**src/rtl/div_unit_ex_if.sv**
```systemverilog
// Execute-stage divider handshake: op request from EX, stall/done/result back.
// Signal names match the hazard-unit and EX-stage wiring they connect to.
interface div_unit_ex_if #(
  parameter int XLEN = 32
);
  logic            start_EX;
  logic [1:0]      op_EX;
  logic [XLEN-1:0] operandA_EX;
  logic [XLEN-1:0] operandB_EX;
  logic            kill_EX;
  logic            stallReq_EX;
  logic            done_EX;
  logic [XLEN-1:0] result_EX;

  modport master (
    output start_EX, op_EX, operandA_EX, operandB_EX, kill_EX,
    input  stallReq_EX, done_EX, result_EX
  );

  modport slave (
    input  start_EX, op_EX, operandA_EX, operandB_EX, kill_EX,
    output stallReq_EX, done_EX, result_EX
  );
endinterface

```
**src/rtl/div_unit_ex.sv**
```systemverilog
// RV32M multi-cycle divider (DIV/DIVU/REM/REMU), radix-2 restoring, one quotient
// bit per cycle. Holds the pipeline through stallReq_EX until the result is ready.
module div_unit_ex #(
  parameter int XLEN = 32
) (
  input  logic         clk,
  input  logic         reset,
  div_unit_ex_if.slave bus
);

  localparam int CNT_W = $clog2(XLEN);

  localparam logic [1:0] S_IDLE = 2'd0;
  localparam logic [1:0] S_CALC = 2'd1;
  localparam logic [1:0] S_DONE = 2'd2;

  localparam logic [CNT_W-1:0] CNT_LAST = CNT_W'(XLEN - 1);
  localparam logic [XLEN-1:0]  MIN_NEG  = {1'b1, {(XLEN-1){1'b0}}};
  localparam logic [XLEN-1:0]  ALL_ONES = '1;

  logic [1:0]      state_q,  state_d;
  logic [CNT_W-1:0] cnt_q,   cnt_d;
  logic [XLEN-1:0] rem_q,    rem_d;
  logic [XLEN-1:0] quo_q,    quo_d;
  logic [XLEN-1:0] dvs_q,    dvs_d;
  logic            neg_quo_q, neg_quo_d;
  logic            neg_rem_q, neg_rem_d;
  logic            is_rem_q, is_rem_d;
  logic [XLEN-1:0] result_q, result_d;

  logic            op_signed;
  logic            op_rem;
  logic            a_neg;
  logic            b_neg;
  logic [XLEN-1:0] a_mag;
  logic [XLEN-1:0] b_mag;
  logic            div_by_zero;
  logic            sgn_overflow;
  logic [XLEN:0]   shifted;
  logic [XLEN:0]   diff;
  logic            q_bit;
  logic [XLEN-1:0] rem_next;
  logic [XLEN-1:0] quo_next;

  always_comb begin
    // NOTE: every combinational output gets a default first, so no path can leave
    // a variable unassigned and infer a latch.
    state_d   = state_q;
    cnt_d     = cnt_q;
    rem_d     = rem_q;
    quo_d     = quo_q;
    dvs_d     = dvs_q;
    neg_quo_d = neg_quo_q;
    neg_rem_d = neg_rem_q;
    is_rem_d  = is_rem_q;
    result_d  = result_q;

    // Operand decode; op[0]=0 selects the signed variants, op[1]=1 the remainder.
    op_signed    = ~bus.op_EX[0];
    op_rem       = bus.op_EX[1];
    a_neg        = op_signed & bus.operandA_EX[XLEN-1];
    b_neg        = op_signed & bus.operandB_EX[XLEN-1];
    a_mag        = a_neg ? -bus.operandA_EX : bus.operandA_EX;
    b_mag        = b_neg ? -bus.operandB_EX : bus.operandB_EX;
    div_by_zero  = (bus.operandB_EX == '0);
    sgn_overflow = op_signed & (bus.operandA_EX == MIN_NEG) & (bus.operandB_EX == ALL_ONES);

    // One restoring step: shift the next dividend bit in, subtract if it fits.
    shifted  = {rem_q, quo_q[XLEN-1]};
    diff     = shifted - {1'b0, dvs_q};
    q_bit    = ~diff[XLEN];
    rem_next = q_bit ? diff[XLEN-1:0] : shifted[XLEN-1:0];
    quo_next = {quo_q[XLEN-2:0], q_bit};

    case (state_q)
      S_IDLE: begin
        if (bus.start_EX) begin
          if (div_by_zero) begin
            result_d = op_rem ? bus.operandA_EX : ALL_ONES;
            state_d  = S_DONE;
          end else if (sgn_overflow) begin
            result_d = op_rem ? '0 : MIN_NEG;
            state_d  = S_DONE;
          end else begin
            rem_d     = '0;
            quo_d     = a_mag;
            dvs_d     = b_mag;
            neg_quo_d = a_neg ^ b_neg;
            neg_rem_d = a_neg;
            is_rem_d  = op_rem;
            cnt_d     = CNT_LAST;
            state_d   = S_CALC;
          end
        end
      end
      S_CALC: begin
        rem_d = rem_next;
        quo_d = quo_next;
        cnt_d = cnt_q - 1'b1;
        if (cnt_q == '0) begin
          // Sign fix-up folds into the final step so DONE can present the result.
          if (is_rem_q) result_d = neg_rem_q ? -rem_next : rem_next;
          else          result_d = neg_quo_q ? -quo_next : quo_next;
          state_d = S_DONE;
        end
      end
      S_DONE:  state_d = S_IDLE;
      default: state_d = S_IDLE;
    endcase

    // A flush overrides everything, including an accept in the same cycle.
    if (bus.kill_EX) begin
      state_d  = S_IDLE;
      result_d = result_q;
    end
  end

  // NOTE: state is updated only with non-blocking assignments so every flop samples
  // the pre-edge values, independent of statement order.
  always_ff @(posedge clk or posedge reset) begin
    if (reset) begin
      // NOTE: the datapath flops are reset along with the control state; this keeps
      // result_EX at zero after reset and the whole block X-free in simulation.
      state_q   <= S_IDLE;
      cnt_q     <= '0;
      rem_q     <= '0;
      quo_q     <= '0;
      dvs_q     <= '0;
      neg_quo_q <= 1'b0;
      neg_rem_q <= 1'b0;
      is_rem_q  <= 1'b0;
      result_q  <= '0;
    end else begin
      state_q   <= state_d;
      cnt_q     <= cnt_d;
      rem_q     <= rem_d;
      quo_q     <= quo_d;
      dvs_q     <= dvs_d;
      neg_quo_q <= neg_quo_d;
      neg_rem_q <= neg_rem_d;
      is_rem_q  <= is_rem_d;
      result_q  <= result_d;
    end
  end

  // Stall is dropped in DONE so the pipeline advances on the same edge the result is consumed.
  assign bus.stallReq_EX = ~bus.kill_EX &
                           (((state_q == S_IDLE) & bus.start_EX) | (state_q == S_CALC));
  assign bus.done_EX     = (state_q == S_DONE);
  assign bus.result_EX   = result_q;

endmodule

```
**src/flat_wrapper.sv**
```systemverilog
// flat-port wrapper written by rule: the top's interface ports become plain ports
module div_unit_ex_flat 
#(
  parameter int XLEN = 32
)
  (clk, reset, bus_start_EX, bus_op_EX, bus_operandA_EX, bus_operandB_EX, bus_kill_EX, bus_stallReq_EX, bus_done_EX, bus_result_EX);
  div_unit_ex_if #(.XLEN(XLEN)) bus_i ();
  input  logic clk;
  input  logic reset;
  input wire logic [$bits(bus_i.start_EX)-1:0] bus_start_EX;
  input wire logic [$bits(bus_i.op_EX)-1:0] bus_op_EX;
  input wire logic [$bits(bus_i.operandA_EX)-1:0] bus_operandA_EX;
  input wire logic [$bits(bus_i.operandB_EX)-1:0] bus_operandB_EX;
  input wire logic [$bits(bus_i.kill_EX)-1:0] bus_kill_EX;
  output wire logic [$bits(bus_i.stallReq_EX)-1:0] bus_stallReq_EX;
  output wire logic [$bits(bus_i.done_EX)-1:0] bus_done_EX;
  output wire logic [$bits(bus_i.result_EX)-1:0] bus_result_EX;
  assign bus_i.start_EX = bus_start_EX;
  assign bus_i.op_EX = bus_op_EX;
  assign bus_i.operandA_EX = bus_operandA_EX;
  assign bus_i.operandB_EX = bus_operandB_EX;
  assign bus_i.kill_EX = bus_kill_EX;
  assign bus_stallReq_EX = bus_i.stallReq_EX;
  assign bus_done_EX = bus_i.done_EX;
  assign bus_result_EX = bus_i.result_EX;
  div_unit_ex #(.XLEN(XLEN)) u_core (.clk(clk), .reset(reset), .bus(bus_i));
endmodule
```
**config.mk**
```make
export PLATFORM = ihp-sg13g2
export DESIGN_NAME = div_unit_ex_flat
export DESIGN_NICKNAME = d
export VERILOG_FILES = /design/src/rtl/div_unit_ex_if.sv /design/src/rtl/div_unit_ex.sv /design/src/flat_wrapper.sv
export SDC_FILE = /design/constraint.sdc
export NUM_CORES = 1
export LEC_CHECK = 0
export ABC_AREA = 1
export BUFFER_PORTS_ARGS = -buffer_cell sg13g2_buf_1
export CORE_UTILIZATION = 40
export CTS_BUF_LIST = sg13g2_buf_2 sg13g2_buf_4 sg13g2_buf_8
export CTS_CLUSTER_SIZE = 6
export DETAILED_ROUTE_END_ITERATION = 6
export MAX_ROUTING_LAYER = Metal4
export PLACE_DENSITY = 0.61
export SETUP_SLACK_MARGIN = 0.3
export SYNTH_ARGS = -nofsm -noshare
export SYNTH_HDL_FRONTEND = slang
export SYNTH_SLANG_ARGS = --single-unit
```
**constraint.sdc**
```tcl
create_clock -name clk -period 4.85 [get_ports clk]
set_clock_uncertainty 0.2 [all_clocks]
set_input_delay 0.2425 -clock clk [delete_from_list [all_inputs] [get_ports clk]]
set_output_delay 0.2425 -clock clk [all_outputs]
set_load 0.1 [all_outputs]
```
==> results.toml <==
[floorplanning]
ios = 104
nWellTaps = 0
core_um2 = 48400
die-width_um = 256
num_rows = 58
start_util_pct = 40.4
dieArea_um2 = 65600
die_y_um = 256

[power_and_ir_drop]
p_per_area_nw_per_um2 = 345
vdd_drop_max_v = 0.00742
p_leak_nw = 1650

[critical_path]
worstPathMaxFanout = 3
cp_slowest_cell = "dfrbpq_1"
cp_data_required_time_ns = 4.84
arrival_ns = 4.75
path_common_cell = "buf_1"
endpoint_kind = "register"
path_class = "reg -> reg"
start_kind = "register"
slowest_delay_ns = 0.19

[cts]
clock_sinks = 138
cts_buffers = 49
cts_tree = "built"
clockRootBuffer = "buf_8"
cts_max_path_buffers = 3
cts.htree.levels = 5
clock_latency_ns = 0.31
path_clk_slew_ns = 0.03

[layout]
num-nets-final = 2031
stdcell_area_um2 = 23500
fillers = 3071
fin_cells = 1969
area_growth_pct = 20.0
drive_gt1_share_pct = 10.3
diodes = 0

[outcome]
status = "finished, violations left"
violations = "fanout limit"

[logic_synthesis]
synth_compound_area_share_pct = 19.2
synth-xor-area-share_pct = 4.67
synth_warnings = 1
synthTopCellsByArea = "dfrbpq_1 35%, nand2_1 9.7%, o21ai_1 9.0%"
synthCells = 1613
postSynthAreaPerCell_um2 = 12.1
synthMuxAreaShare_pct = 0
yosysTopAreaCellShare_pct = 34.6
syn-num-nets = 1683
synth_top_area_cell = "dfrbpq_1"
seq_area_frac_synth_pct = 34.6
synthFlopType = "dfrbpq_1"
ys_types = 32
synth_seq_cells = 138
synth_common_cells = "262 x nand2_1, 207 x inv_1, 194 x o21ai_1"
synth_simple_gate_area_share_pct = 31.3
yosysMostFrequentCell = "nand2_1"
synth_comb_area_leader = "simple AND/OR/NAND/NOR gates"
synth_area_um2 = 19600

[drt]
drtPass1Iterations = 5
ant_nets = 0
post_drt_wl_per_cell_um = 24.3
route.detailed.drc = 0
first_iter_violations = 582
finalWirelength_mm = 47.8
vias = 11800
vias_per_cell = 5.98

[global_route]
antenna_found_initial = 0
grt_pass1_vias = 11400
grt_max_degree = 17
grt_overflow = 0
grt_pass1_wl_mm = 73.0
grt_usage_pct = 12.9

[placement]
place_congestion = 0.613
hpwl_mm = 37.6
place_inst = 1801
port_buffers = 103
place_area_um2 = 20800

[timing]
worst_hold_slack_ns = 0.0265
maxSlewHeadroom_pct = 82.8
period_needed_ns = 4.76
hold_viol = 0
period_share_pct = 98.1
setup_viol = 0
rsz0062_at_grt = "yes"
drv_fanout = 1
final_max_slew_viol_count = 0
fmax_mhz = 210
worst_pin_slew_ns = 0.431

[min_path]
holdCritPathClass = "in -> reg"

[flow_run]
maxCapViolCount = 0
-- cells by family after synthesis --
group / count (synthesis)
compound gates: 388
xor+xnor: 63
buf+inv: 295
flops: 138
simple gates: 729
-- layout by cell type, fill, tap and decap left out, drive strengths merged --
master and n:
nor4 3, o21ai 194, buf 399, nand2b 34
xnor2 38, nand3 97, nor2b 18, nand2 292
xor2 25, inv 228, nand4 14, and3 10
nor2 165, dfrbpq 138, dlygate4sd3 24, a22oi 9
a21o 24, and2 28, nand3b 20, nor3 48
a21oi 135, a221oi 26
-- critical path: cells and delay by family, from the launching register on --
family | cells | cell delay, ns
XOR/XNOR | 2 | 0.19
buffers and inverters | 26 | 1.78
flip-flops | 1 | 0.19
AND/OR/NAND/NOR | 34 | 2.07
AO/OA/AOI/OAI | 2 | 0.23
-- state kept, by name (all words and copies together) (netlist names) --
name / cells
u_core.quo_q: 32
u_core.bus.result_EX: 32
u_core.neg_rem_q: 1
u_core.dvs_q: 32
u_core.state_q: 2
u_core.is_rem_q: 1
u_core.cnt_q: 5
u_core.neg_quo_q: 1
u_core.rem_q: 32
-- metrics by stage --
stage               power, W  worst slack, ns   TNS, ns  util [%]
finish               0.00809           0.0900         0      48.5
CTS                  0.00768            0.305         0      46.8
global placement     0.00633            0.135         0      43.1
detailed placement   0.00639         -0.00816  -0.00816      43.1
floorplan            0.00533            0.682         0         -
global route         0.00867           -0.317     -1.10      48.5
-- layer usage --
layer	global-route usage (%)	wire, µm	vias up
Metal2	23.4	25400	5376
Metal3	14.7	20500	295
Metal1	-	-	6097
Metal4	0.0594	1820	0
Metal5	-	0	-
-- repair_timing --
item | in CTS | in global routing
cloned | 0 | 0
hold buffers | 23 | 1
pin swaps | 5 | 36
setup buffers | 22 | 63
setup endpoints to repair | 16 | 137
hold endpoints to repair | 23 | 1
resized for setup | 8 | 75
-- final cells by class --
cell class / instances / area, µm² / share of cell area [%]
multi-input cells: 1180 / 11000 / 47.0
inverters: 218 / 1240 / 5.28
clock buffers: 49 / 1160 / 4.92
clock inverters: 10 / 54.4 / 0.232
repair buffers: 374 / 3220 / 13.7
flip-flops and latches: 138 / 6770 / 28.8
-- path summary, 6_finish.rpt --
kind,start,to,slack [ns],cells after the start
setup / recovery,u_core.rem_q[1],u_core.bus.result_EX[31],0.09,64
hold / removal,bus_operandB_EX[9],u_core.dvs_q[9],0.03,3
setup reg to reg,u_core.rem_q[1],u_core.bus.result_EX[31],0.09,64
hold reg to reg,u_core.bus.result_EX[12],u_core.bus.result_EX[12],0.09,2
max in group asynchronous,reset,u_core.dvs_q[26],3.29,6
min in group asynchronous,reset,u_core.rem_q[5],0.07,2
-- power breakdown --
| part | switching [W] | internal (W) | total [W] |
|---|---|---|---|
| combinational | 0.00280 | 0.00164 | 0.00443 |
| clock | 0.000399 | 0.000745 | 0.00114 |
| sequential | 0.000274 | 0.00224 | 0.00251 |
| total | 0.00347 | 0.00462 | 0.00809 |
No activity file was read; power rests on OpenSTA's default activity.
